### src/rtl/cpu_pkg.sv
// Shared CPU definitions: field positions, widths and fetch state encoding.
package cpu_pkg;
    localparam int         PC_W        = 16;
    localparam int         INSTR_W     = 16;
    localparam int         OP_HI       = 15;
    localparam int         OP_LO       = 12;
    localparam logic [3:0] HALT_OP_DEF = 4'hF;

    typedef enum logic {
        FETCH = 1'b0,
        HALT  = 1'b1
    } fetch_state_e;

    function automatic logic [3:0] opcode(input logic [INSTR_W-1:0] instr);
        return instr[OP_HI:OP_LO];
    endfunction
endpackage

### src/rtl/fetch_unit_if.sv
// Fetch-stage bus: instmem address/data, branch redirect, and decode handshake.
interface fetch_if
    import cpu_pkg::*;
#(
    parameter int PC_W = cpu_pkg::PC_W
);
    logic [PC_W-1:0]    mem_pc;
    logic               mem_en;
    logic [INSTR_W-1:0] mem_instr;
    logic               branch_taken;
    logic [PC_W-1:0]    branch_target;
    logic               id_ready;
    logic               if_valid;
    logic [INSTR_W-1:0] if_instr;
    logic [PC_W-1:0]    if_pc;
    logic               halted;
    logic [15:0]        fetch_count;

    modport master (
        output mem_pc, mem_en, if_valid, if_instr, if_pc, halted, fetch_count,
        input  mem_instr, branch_taken, branch_target, id_ready
    );

    modport slave (
        input  mem_pc, mem_en, if_valid, if_instr, if_pc, halted, fetch_count,
        output mem_instr, branch_taken, branch_target, id_ready
    );
endinterface

### src/rtl/fetch_unit_pipe_reg.sv
// Instruction register between fetch and decode: flush beats load beats drain/hold.
module fetch_pipe_reg
    import cpu_pkg::*;
#(
    parameter int PC_W = cpu_pkg::PC_W
) (
    input  logic               clk,
    input  logic               reset,
    input  logic               i_load,
    input  logic               i_flush,
    input  logic               i_ready,
    input  logic [INSTR_W-1:0] i_instr,
    input  logic [PC_W-1:0]    i_pc,
    output logic               o_valid,
    output logic [INSTR_W-1:0] o_instr,
    output logic [PC_W-1:0]    o_pc
);
    logic               r_valid;
    logic [INSTR_W-1:0] r_instr;
    logic [PC_W-1:0]    r_pc;

    always_ff @(posedge clk or negedge reset) begin
        if (!reset) begin
            r_valid <= 1'b0;
            r_instr <= '0;
            r_pc    <= '0;
        end else if (i_flush) begin
            r_valid <= 1'b0;
        end else if (i_load) begin
            r_valid <= 1'b1;
            r_instr <= i_instr;
            r_pc    <= i_pc;
        end else if (r_valid && i_ready) begin
            // consumed with nothing behind it
            r_valid <= 1'b0;
        end
    end

    assign o_valid = r_valid;
    assign o_instr = r_instr;
    assign o_pc    = r_pc;
endmodule

### src/rtl/fetch_unit.sv
// Fetch stage: owns the PC, drives instmem, halts on the halt opcode, redirects on branch.
module fetch_unit
    import cpu_pkg::*;
#(
    parameter logic [15:0] RESET_VECTOR = 16'h0000,
    parameter logic [3:0]  HALT_OPCODE  = HALT_OP_DEF,
    parameter int          PC_W         = cpu_pkg::PC_W
) (
    input  logic  clk,
    input  logic  reset,
    fetch_if.master bus
);
    fetch_state_e       r_state;
    logic [PC_W-1:0]    r_pc;
    logic               r_halted;
    logic [15:0]        r_count;
    logic               w_valid;
    logic               w_load;
    logic               w_xfer;
    logic [INSTR_W-1:0] w_instr;
    logic [PC_W-1:0]    w_if_pc;

    assign w_load = (r_state == FETCH) && (!w_valid || bus.id_ready) && !bus.branch_taken;
    assign w_xfer = w_valid && bus.id_ready;

    always_ff @(posedge clk or negedge reset) begin
        if (!reset) begin
            r_state  <= FETCH;
            r_pc     <= PC_W'(RESET_VECTOR);
            r_halted <= 1'b0;
            r_count  <= '0;
        end else begin
            if (w_xfer && r_count != 16'hFFFF)
                r_count <= r_count + 16'd1;
            if (bus.branch_taken) begin
                r_pc     <= bus.branch_target;
                r_state  <= FETCH;
                r_halted <= 1'b0;
            end else if (w_load) begin
                r_pc <= r_pc + 1'b1;
                if (opcode(bus.mem_instr) == HALT_OPCODE) begin
                    r_state  <= HALT;
                    r_halted <= 1'b1;
                end
            end
        end
    end

    fetch_pipe_reg #(.PC_W(PC_W)) u_pipe (
        .clk     (clk),
        .reset   (reset),
        .i_load  (w_load),
        .i_flush (bus.branch_taken),
        .i_ready (bus.id_ready),
        .i_instr (bus.mem_instr),
        .i_pc    (r_pc),
        .o_valid (w_valid),
        .o_instr (w_instr),
        .o_pc    (w_if_pc)
    );

    // gate with reset so instmem sees no request while reset is held
    assign bus.mem_en      = w_load & reset;
    assign bus.mem_pc      = r_pc;
    assign bus.if_valid    = w_valid;
    assign bus.if_instr    = w_instr;
    assign bus.if_pc       = w_if_pc;
    assign bus.halted      = r_halted;
    assign bus.fetch_count = r_count;
endmodule

### src/flat_wrapper.sv
// flat-port wrapper written by rule: the top's interface ports become plain ports
module fetch_unit_flat import cpu_pkg::*;
#(
    parameter logic [15:0] RESET_VECTOR = 16'h0000,
    parameter logic [3:0]  HALT_OPCODE  = HALT_OP_DEF,
    parameter int          PC_W         = cpu_pkg::PC_W
)
  (clk, reset, bus_mem_pc, bus_mem_en, bus_if_valid, bus_if_instr, bus_if_pc, bus_halted, bus_fetch_count, bus_mem_instr, bus_branch_taken, bus_branch_target, bus_id_ready);
  fetch_if #(.PC_W(PC_W)) bus_i ();
  input  logic clk;
  input  logic reset;
  output wire logic [$bits(bus_i.mem_pc)-1:0] bus_mem_pc;
  output wire logic [$bits(bus_i.mem_en)-1:0] bus_mem_en;
  output wire logic [$bits(bus_i.if_valid)-1:0] bus_if_valid;
  output wire logic [$bits(bus_i.if_instr)-1:0] bus_if_instr;
  output wire logic [$bits(bus_i.if_pc)-1:0] bus_if_pc;
  output wire logic [$bits(bus_i.halted)-1:0] bus_halted;
  output wire logic [$bits(bus_i.fetch_count)-1:0] bus_fetch_count;
  input wire logic [$bits(bus_i.mem_instr)-1:0] bus_mem_instr;
  input wire logic [$bits(bus_i.branch_taken)-1:0] bus_branch_taken;
  input wire logic [$bits(bus_i.branch_target)-1:0] bus_branch_target;
  input wire logic [$bits(bus_i.id_ready)-1:0] bus_id_ready;
  assign bus_mem_pc = bus_i.mem_pc;
  assign bus_mem_en = bus_i.mem_en;
  assign bus_if_valid = bus_i.if_valid;
  assign bus_if_instr = bus_i.if_instr;
  assign bus_if_pc = bus_i.if_pc;
  assign bus_halted = bus_i.halted;
  assign bus_fetch_count = bus_i.fetch_count;
  assign bus_i.mem_instr = bus_mem_instr;
  assign bus_i.branch_taken = bus_branch_taken;
  assign bus_i.branch_target = bus_branch_target;
  assign bus_i.id_ready = bus_id_ready;
  fetch_unit #(.RESET_VECTOR(RESET_VECTOR), .HALT_OPCODE(HALT_OPCODE), .PC_W(PC_W)) u_core (.clk(clk), .reset(reset), .bus(bus_i));
endmodule
### config.mk
export PLATFORM = asap7
export DESIGN_NAME = fetch_unit_flat
export DESIGN_NICKNAME = d
export VERILOG_FILES = /design/src/rtl/cpu_pkg.sv /design/src/rtl/fetch_unit_if.sv /design/src/rtl/fetch_unit_pipe_reg.sv /design/src/rtl/fetch_unit.sv /design/src/flat_wrapper.sv
export SDC_FILE = /design/constraint.sdc
export NUM_CORES = 1
export LEC_CHECK = 0
export BUFFER_PORTS_ARGS = -buffer_cell BUFx2_ASAP7_75t_R
export CAP_MARGIN = 0
export CORE_AREA = 1 1 12.8 11.8
export CORNER = BC
export CTS_CLUSTER_DIAMETER = 25
export DETAILED_ROUTE_END_ITERATION = 8
export DIE_AREA = 0 0 13.8 12.8
export GPL_ROUTABILITY_DRIVEN = 0
export GPL_TIMING_DRIVEN = 1
export SYNTH_ARGS = -nofsm -noshare
export SYNTH_HDL_FRONTEND = slang
export SYNTH_SLANG_ARGS = --single-unit
### constraint.sdc
# times in ps, capacitances in fF
create_clock -name clk -period 370 [get_ports clk]
set_input_delay 92.5 -clock clk [delete_from_list [all_inputs] [get_ports clk]]
set_output_delay 92.5 -clock clk [all_outputs]
set_load 2 [all_outputs]
* Yosys cells after proc, flatten, opt, wreduce, memory -nomap -nowiden
Index checks and enable logic that the tools add are counted.
W data, S select, Z words.
** Word-level totals
- Word-level logic and storage cells :: 33
- Output and inout port bits :: 67
- Bits in read-only memories :: 0
- Register bits :: 66
- Memory bits (writable) :: 0
- Memories kept :: 0
- Bits of input ports :: 36
- Latch bits :: 0
** Operators by class
- Bitwise logic cells :: 3
- Multiplexer cells :: 8
- Multipliers :: 0
- Add/subtract/negate cells :: 2
- Order comparisons :: 0
- Equality and inequality tests :: 2
- Divide/modulo/power cells :: 0
- Reductions and logical operators :: 12
- Shifts and indexed selects :: 0
** Operator list (number)
- $add A16 B1 Y16 const B :: 2
- $mux W16 :: 2
- $ne A16 B16 Y1 const B :: 1
- $mux W1 :: 6
- $eq A4 B4 Y1 const B :: 1
- $logic_and A1 B1 Y1 :: 4
- $reduce_and A2 Y1 :: 2
- $reduce_bool A2 Y1 :: 2
- $reduce_bool A3 Y1 :: 1
- $logic_not A1 Y1 :: 2
- $not A1 Y1 :: 2
- $and A1 B1 Y1 :: 1
- $logic_or A1 B1 Y1 :: 1

* Depth between registers and ports, before layout
Gate-level depths: netlist of run 1.
- Depth after elaboration :: 6
- Mapped depth :: 7
- Gate-level depth less buffers :: 4

* By module
A second synthesis of run 1 with hierarchy kept.
** Unflattened totals
- Cell total of the unflattened synthesis :: 369
- Area total of the unflattened synthesis :: 52.313 um^2
** By module, submodules not included
- fetch_unit :: instances 1, area each 30.837 um^2, cells an instance 224, seq. area each 12.510 um^2
- fetch_pipe_reg :: instances 1, area each 21.476 um^2, cells an instance 145, seq. area each 12.510 um^2

* Least setup slack after synthesis of run 1
No wires, ideal clock.
- Path kind :: input-to-output
- From :: input bus_branch_taken
- To :: output bus_mem_en
- Required time :: 277.5 ps
- Path slack :: 90.4 ps
- Stages on the path :: 4
- Buffers on the path :: 2
- Arrival :: 187.1 ps
- Cell sequence :: BUFx2 -> INVx1 -> BUFx2 -> AND3x1
** On the way
- Word-level cells in the longest chain between the ends :: 3
** RTL lines
- start, declared :: RTL line flat_wrapper.sv:20 : input wire logic [$bits(bus_i.branch_taken)-1:0] bus_branch_taken;
- $logic_not A1 Y1 :: RTL line fetch_unit.sv:23 : assign w_load = (r_state == FETCH) && (!w_valid || bus.id_ready) && !bus.branch_taken;
- $logic_and A1 B1 Y1 :: RTL line fetch_unit.sv:23
- $and A1 B1 Y1 :: RTL line fetch_unit.sv:63 : assign bus.mem_en = w_load & reset;
- end, declared :: RTL line flat_wrapper.sv:13 : output wire logic [$bits(bus_i.mem_en)-1:0] bus_mem_en;
Every way passes these cells.

* Final worst setup path of run 1
- From :: register u_core.u_pipe.r_valid (netlist: u_core.u_pipe.o_valid)
- To :: output bus_mem_en
** On the way
- Word-level cells in the longest chain between the ends :: 5
** RTL lines
- start, declared :: RTL line fetch_unit_pipe_reg.sv:18 : logic r_valid;
- start signal, assigned :: RTL line fetch_unit_pipe_reg.sv:24 : r_valid <= 1'b0;
- start signal, assigned :: RTL line fetch_unit_pipe_reg.sv:28 : r_valid <= 1'b0;
- start signal, assigned :: RTL line fetch_unit_pipe_reg.sv:30 : r_valid <= 1'b1;
- $logic_not A1 Y1 :: RTL line fetch_unit.sv:23
- $logic_or A1 B1 Y1 :: RTL line fetch_unit.sv:23
- $logic_and A1 B1 Y1 (2 in series) :: RTL line fetch_unit.sv:23
- $and A1 B1 Y1 :: RTL line fetch_unit.sv:63
Every way passes these cells.

==> metrics.cfg, run 1 <==
[timing]
maxSlewViolCount=0
clock_skew_ps=2.55
period_minus_slack_ps=287
worst_slack_ps=82.6
setup_tns_ps=0
hold_violations=0
relSlewSlack_pct=41.8
final-setup-viol-count=0
worst_pin_slew_ps=186
fmax_mhz=3480
finalCritPeriodShare_pct=77.7
rsz0062_at_grt=no

[cells_and_area]
fillerInstances=723
drive_above_1_share_pct=36.3
post-route-util_pct=50.1
antenna-diode-count=0
syn2layout_area_growth_pct=26.7
nets=546

[worst_hold_path]
hold_path_class=register to register
hp-start=u_core.bus.fetch_count[15]
whs_endpoint=u_core.bus.fetch_count[15]
min_path_cells=1

[yosys]
synth_cells=344
ys_types=29
ys.flop_type=DFFASRHQNx1
synth_comb_area_leader=simple AND/OR/NAND/NOR gates
ys_seq_area_share_pct=51.1
synth_warnings=1
yosys.cell_count.top_type=INVx1
ys_ff_latch=66
synthTopCellsByCount=INVx1 (71), DFFASRHQNx1 (66), OR3x1 (30), AO21x1 (29), OA21x2 (20)
synthXorXnorAreaFrac_pct=5.93
synth.area.top_cells=DFFASRHQNx1 (51%), INVx1 (6.3%), XNOR2x2 (5.6%)
syn_area_um2=49.0
async_reset_ff_share_pct=100
synth-compound-area-share_pct=14.4
synth_top_area_cell=DFFASRHQNx1
netlist.area_leader.share_pct=51.1
synthAdderAreaFrac_pct=0
avgSynthCellArea_um2=0.142
yosys.area_share.simple_pct=19.9

[power]
power_density_nw_per_um2=13300
power.leakage_uw=0.0295
ir_drop_mv=3.34
power_uw=822

[worst_setup_path]
worstPathCellList=OA21x2 > AND3x1 > BUFx2
r2r_end=u_core.bus.mem_pc[13]
r2r_cells=4
r2r_slack_ps=139
critPathMaxFanout=18
crit_family=flip-flops
r2r_start=u_core.u_pipe.o_valid
cp_data_required_time_ps=278
start_kind=register
cp_slowest_cell=DFFASRHQNx1
endpoint_kind=primary output
crit_type=register to primary output
slowest_delay_ps=62
arrival_ps=195
path_buf_inv=1
cp-startpoint=u_core.u_pipe.o_valid

[detailed_routing]
drcViolationCount=0
drt_pre_antenna_iters=3
wl_m3_um=455
initialDrtViolationCount=99
wl_m2_um=437
wl_m4_um=127
drt-vias-per-instance=6.22
vias=3676
routedWlPerCell_um=1.81
ant_nets=0
wl_um=1070

[clock_network]
cts_repair_resize_count=0
cts_tree=built
postCtsSetupRepairBufs=0
postCtsHoldBufs=0
cts_buffers=9
cts_buffer_depth=2
clk_pin_slew_ps=15
htreeDepth=3
cts.sinks=66
clk_latency_ps=45
root_buffer=BUFx4

[floorplanning]
initial_core_util_pct=39.5
dieArea_um2=177
dieHeight_um=12.8
coreArea_um2=124
num_rows=39
ioPinCount=103
die_w_um=13.8

[placement]
pre_cts_ws_ps=89.2
hpwl_um=792
port_buffers=102

[global_route]
grt_usage_pct=7.57
gr-total-overflow=0
grt_max_degree=67
grt_pass1_vias=3494
grt_pass1_wl_um=1700

[flow_run]
max_cap_viol_count=0

[outcome]
status=finished, final reports clean

-- layout by cell type, fill, tap and decap left out --
cell / n
OA22x2: 1
TIEHIx1: 66
OR2x2: 6
AND2x2: 15
AND3x1: 19
AO31x2: 1
BUFx2: 106
OR4x2: 1
NOR2x1: 6
NOR3x1: 1
DFFASRHQNx1: 66
XNOR2x2: 17
AND5x1: 3
OA222x2: 1
BUFx8: 1
OR3x1: 30
OA211x2: 5
AOI22x1: 1
OR5x1: 5
OA21x2: 20
OAI21x1: 5
OAI22x1: 1
AND4x1: 1
AO21x1: 29
BUFx3: 3
OR4x1: 13
XNOR2x1: 1
NAND2x1: 5
BUFx4: 9
AOI21x1: 4
INVx1: 71
-- final cells by class --
type	instances	area, um^2	area share, %
Tie cell	66	2.89	4.65
Tap cell	78	2.27	3.67
Multi-Input combinational cell	191	19.7	31.7
Sequential cell	66	25.0	40.3
Timing Repair Buffer	105	7.70	12.4
Inverter	71	3.11	5.00
Clock buffer	14	1.39	2.23
-- logic make-up after synthesis --
kind of cell           Yosys count
XOR/XNOR                        18
buffers and inverters           86
other                            1
AO/OA/AOI/OAI                   68
AND/OR/NAND/NOR                105
flip-flops                      66
-- registers in the layout (all words and copies together), names as in the netlist --
name / count
u_core.bus.fetch_count: 16
u_core.bus.mem_pc: 16
u_core.u_pipe.o_instr: 16
u_core.u_pipe.o_pc: 16
u_core.bus.halted: 1
u_core.u_pipe.o_valid: 1
-- power by group --
group / total [uW] / internal (uW) / switching, uW
combinational: 296 / 151 / 146
sequential: 355 / 307 / 48.8
clock: 171 / 83.7 / 87.2
-- per-stage QoR --
stage / std cells / instance area [um^2] / hold WS (ps)
after floorplan: 409 / 51.8 / 38.4
after global placement: 577 / 60.7 / 40.0
after detailed placement: 577 / 60.7 / 40.1
after CTS: 591 / 62.1 / 40.4
after global routing: 591 / 62.1 / 42.5
final: 591 / 62.1 / 40.8
-- layer usage --
metal  global-route usage (%)  vias to the layer above
M5                       3.32                        2
M2                       17.3                     1983
M1                          -                     1394
M3                       13.3                      231
M4                       3.83                       66
M7                          0                        -
M6                          0                        0
-- how the worst max path moves through the flow --
stage / end / slack [ps] / cells after the start
finish: bus_mem_en / 83 / 3
global route: bus_mem_en / 74 / 3
CTS: bus_mem_en / 83 / 3
detailed placement: bus_mem_en / 89 / 4
global placement: bus_mem_en / 91 / 4
floorplan: bus_mem_en / 90 / 4
Note: power is estimated with default switching activity, not from simulation.
==> run 2, diff against run 1 <==
- ABC_AREA: not set -> 1
- CORE_AREA: 1 1 12.8 11.8 -> 1 1 13.4 12.4
- DIE_AREA: 0 0 13.8 12.8 -> 0 0 14.4 13.4
- PLACE_DENSITY: not set -> 0.65
- clock period: 370 -> 250 ps (I/O delays scaled with it)
==> run 2 against run 1 <==
Global-route usage fell by 0.17 points. First-iteration DRC count fell by 51%. Final area rose by 10%. Count of clock-buffer cells in the layout fell by 1. Flip-flop and latch count did not move. Power rose by 41%. Critical path type unchanged.
==> metrics.cfg, run 2 <==
[timing]
relSlewSlack_pct=52.2
clock_skew_ps=2.73
finalCritPeriodShare_pct=95.7
maxSlewViolCount=0
hold_violations=0
setup_tns_ps=0
hold_ws_ps=26.4
rsz0062_at_grt=no
final-setup-viol-count=0
worst_pin_slew_ps=153
period_minus_slack_ps=239
fmax_mhz=4180

[floorplanning]
dieArea_um2=193
num_rows=41
ioPinCount=103
coreArea_um2=137
initial_core_util_pct=39.6
dieHeight_um=13.4
die_w_um=14.4

[cells_and_area]
multi_input_area_um2=24.4
layout_commonest_cell=BUFx2
drive_above_1_share_pct=31.1
syn2layout_area_growth_pct=26.3
nets=607
layout_common_cells=BUFx2 (103), INVx1 (77), DFFASRHQNx1 (66), TIEHIx1 (66), NOR2x1 (61)
antenna-diode-count=0
fillerInstances=770
final_cells=658
regArea_um2=25.0

[clock_network]
root_buffer=BUFx4
cts_buffer_depth=2
postCtsHoldBufs=0
clk_pin_slew_ps=17
postCtsSetupRepairBufs=0
cts_repair_resize_count=0
htreeDepth=3
clk_latency_ps=46
cts.sinks=66
cts_buffers=9
cts_tree=built

[detailed_routing]
ant_nets=0
initialDrtViolationCount=49
vias=3867
wl_um=1110
routedWlPerCell_um=1.69
drt-vias-per-instance=5.88
drt_pre_antenna_iters=3
drcViolationCount=0

[yosys]
synth_cells=396
yosys.cell_count.top_type=INVx1
synth.area.top_cells=DFFASRHQNx1 (46%), NOR2x1 (9.8%), INVx1 (6.2%)
avgSynthCellArea_um2=0.137
ys_types=29
ys.flop_type=DFFASRHQNx1
async_reset_ff_share_pct=100
synthTopCellsByCount=INVx1 (77), DFFASRHQNx1 (66), NOR2x1 (61), NAND2x1 (35), AO21x1 (34)
synth_warnings=1
netlist.area_leader.share_pct=46.2
synth_top_area_cell=DFFASRHQNx1
syn_area_um2=54.2
ys_seq_area_share_pct=46.2
ys_ff_latch=66

[power]
power_density_nw_per_um2=16900
ir_drop_mv=5.43
power.leakage_uw=0.0319

[worst_setup_path]
r2r_cells=7
r2r_start=u_core.bus.fetch_count[1]
crit_type=register to primary output
endpoint_kind=primary output
critPathMaxFanout=4
cp_data_required_time_ps=188
start_kind=register
r2r_end=u_core.bus.fetch_count[6]
worstSetupEndpoint=bus_mem_en
arrival_ps=177
r2r_slack_ps=48
cp-startpoint=u_core.u_pipe.o_valid

[placement]
port_buffers=102
hpwl_um=860
placed_cells=642

[global_route]
grt_pass1_vias=3743
grt_max_degree=67
grt_pass1_wl_um=1820
grt_usage_pct=7.41
gr-total-overflow=0

[worst_hold_path]
hold_path_class=input port to register

[outcome]
status=finished, final reports clean

[flow_run]
max_cap_viol_count=0

==> run 2: cells by family after synthesis <==
group	after synthesis	synth area share [%]
DFF	66	46.2
AOI/OAI and AO/OA	84	16.8
and+or+nand+nor	141	25.0
buffers and inverters	93	8.69
xor gates and xnor gates	11	3.25
other	1	0.0807
==> run 2: worst max-delay path: stages, from the launching register on <==
cell         delay (ps)
DFFASRHQNx1          46
INVx1                15
AO21x2               24
NOR2x2               12
AND2x2               18
BUFx2                15
==> run 2: through the flow <==
step                      power (uW)  setup slack [ps]  utilization, %  area [um^2]
after floorplan                  733              17.9               -         57.1
after global placement           847              26.3            48.7         66.6
after detailed placement         852              24.5            48.7         66.6
after CTS                       1170              8.46            50.0         68.5
after global routing            1200              1.16            50.0         68.5
final                           1160              10.6            50.0         68.5
==> run 2: area by class of cell <==
cell class              instances  area share (%)
clock buffers                  13            2.38
clock inverters                 3           0.341
multi-input cells             236            35.7
tie cells                      66            4.22
flip-flops and latches         66            36.5
repair buffers                111            12.1
inverters                      81            5.26
well taps                      82            3.49
==> run 2: worst min path at each step <==
stage                               start                    endpoint  cells after the start
2_1_floorplan  u_core.bus.fetch_count[15]  u_core.bus.fetch_count[15]                      1
3_3_place_gp   u_core.bus.fetch_count[15]  u_core.bus.fetch_count[15]                      1
3_5_place_dp   u_core.bus.fetch_count[15]  u_core.bus.fetch_count[15]                      1
4_1_cts              bus_branch_target[8]        u_core.bus.mem_pc[8]                      3
5_1_grt              bus_branch_target[0]        u_core.bus.mem_pc[0]                      2
6_report             bus_branch_target[8]        u_core.bus.mem_pc[8]                      3
==> run 2: layer usage <==
layer	share of wire [%]	GRT usage, %	vias up	wire [um]
M1	-	-	1497	-
M2	38	16.4	2059	420
M3	47	14.1	240	527
M4	9.4	2.45	71	105
M5	5.4	3.55	0	60
M6	0	0	0	0
M7	0	0	-	0
==> run 2: report_power, final <==
part | internal, uW | leakage [uW] | switching (uW)
clock network | 169 | 0.00150 | 150
logic | 173 | 0.0229 | 207
registers | 397 | 0.00753 | 61.9
total | 739 | 0.0319 | 419
==> run 3, diff against run 2 <==
- CORE_AREA: 1 1 13.4 12.4 -> 1.5 1.5 13.9 12.9
- DIE_AREA: 0 0 14.4 13.4 -> 0 0 15.4 14.4
==> run 3 against run 2 <==
Flip-flop and latch count unchanged. Worst setup slack got worse by 1.1 ps. Die area increased by 15%. Global-route usage decreased by 0.79 points. Final area increased by 0.36%. Final cell count unchanged. Clock skew decreased by 0.42 ps. Largest cell class unchanged. Largest power group unchanged.
==> metrics.cfg, run 3 (synthesis gave the netlist of run 2 again) <==
[floorplanning]
dieHeight_um=14.4
num_rows=41
ioPinCount=103
dieArea_um2=222
coreArea_um2=137
die_w_um=15.4
initial_core_util_pct=39.6

[cells_and_area]
syn2layout_area_growth_pct=26.8
fillerInstances=753
layout_commonest_cell=BUFx2
antenna-diode-count=0
layout_common_cells=BUFx2 (104), INVx1 (77), DFFASRHQNx1 (66), TIEHIx1 (66), NOR2x1 (61)
stdcell_area_um2=68.7
drive_above_1_share_pct=31.1
nets=607

[power]
power_uw=1190
power_density_nw_per_um2=17200
ir_drop_mv=4.36
power.leakage_uw=0.0322

[timing]
final-setup-viol-count=0
worst_slack_ps=9.55
worst_pin_slew_ps=146
clock_skew_ps=2.32
rsz0062_at_grt=no
period_minus_slack_ps=240
maxSlewViolCount=0
setup_tns_ps=0
finalCritPeriodShare_pct=96.2
fmax_mhz=4160
relSlewSlack_pct=54.3
hold_violations=0

[detailed_routing]
drcViolationCount=0
ant_nets=0
wl_um=1180
vias=3833
drt-vias-per-instance=5.83
routedWlPerCell_um=1.79
drt_pre_antenna_iters=3
initialDrtViolationCount=51

[flow_run]
max_cap_viol_count=0

[worst_setup_path]
arrival_ps=178
start_kind=register
cp_slowest_cell=DFFASRHQNx1
worstPathCellList=INVx1 > AO21x2 > NOR2x2 > AND2x2 > BUFx2
cp_data_required_time_ps=188
critPathMaxFanout=4
path_buf_inv=2
endpoint_kind=primary output
crit_family=flip-flops
crit_type=register to primary output
slowest_delay_ps=45

[placement]
hpwl_um=916
pre_cts_ws_ps=30.8
dpl_cell_area_um2=66.7
port_buffers=102

[clock_network]
cts_repair_resize_count=0
root_buffer=BUFx4
postCtsSetupRepairBufs=0
htreeDepth=3
clk_pin_slew_ps=16
cts_tree=built
cts_buffers=9
cts.sinks=66
cts_buffer_depth=2
clk_latency_ps=47
postCtsHoldBufs=0

[global_route]
grt_pass1_wl_um=1910
gr-total-overflow=0
grt_max_degree=67
grt_usage_pct=6.62
grt_pass1_vias=3712

[outcome]
status=finished, final reports clean

[worst_hold_path]
hold_path_class=input port to register

[run 3: cell count changes in the layout (fill, tap and decap cells not counted), sizes merged]
cell	change
BUF	+3
INV	-3
[run 3: worst register-to-register path, stage delays in order (launching register included)]
cell and delay, ps:
DFFASRHQNx1 58, NOR2x2 18, NAND2x2 23, NOR3x2 19, AOI21x1 32, BUFx6f 28
AOI21x1 13, NOR2x2 8
[run 3: stage by stage]
step	std cells	hold WS (ps)	utilization [%]
final	658	26.2	50.2
after global routing	658	22.6	50.2
after CTS	658	23.9	50.2
after detailed placement	642	37.5	48.7
after global placement	642	36.9	48.7
after floorplan	461	35.9	-
[run 3: per-layer routing]
| metal | GRT usage (%) | vias to the layer above | routed length [um] |
|---|---|---|---|
| M7 | 0 | - | 0 |
| M5 | 2.82 | 0 | 53 |
| M6 | 0 | 0 | 0 |
| M1 | - | 1497 | - |
| M4 | 2.33 | 68 | 93 |
| M3 | 12.8 | 186 | 554 |
| M2 | 14.6 | 2082 | 476 |
[run 3: cell type report]
cell class                      count  area, um^2  area share (%)
Sequential cell                    66        25.0            36.4
Multi-Input combinational cell    236        24.4            35.6
Timing Repair Buffer              111        8.34            12.1
Inverter                           81        3.60            5.24
Tie cell                           66        2.89            4.20
Tap cell                           82        2.39            3.48
Clock buffer                       16        2.06            2.99
[run 3: final timing paths]
| kind | from | slack [ps] | cells past startpoint | end |
|---|---|---|---|---|
| hold reg to reg | u_core.bus.fetch_count[15] | 37 | 1 | u_core.bus.fetch_count[15] |
| hold / removal | bus_branch_target[8] | 26 | 3 | u_core.bus.mem_pc[8] |
| min in group asynchronous | reset | 57 | 2 | u_core.u_pipe.o_pc[8] |
| setup reg to reg | u_core.bus.fetch_count[1] | 40 | 7 | u_core.bus.fetch_count[7] |
| setup / recovery | u_core.u_pipe.o_valid | 10 | 5 | bus_mem_en |
| max in group asynchronous | reset | 163 | 2 | u_core.bus.mem_pc[3] |
[run 3: power breakdown]
group | switching, uW | leakage, uW | internal (uW)
clock | 141 | 0.00169 | 203
combinational | 209 | 0.0230 | 173
sequential | 62.0 | 0.00753 | 397
total | 412 | 0.0322 | 773
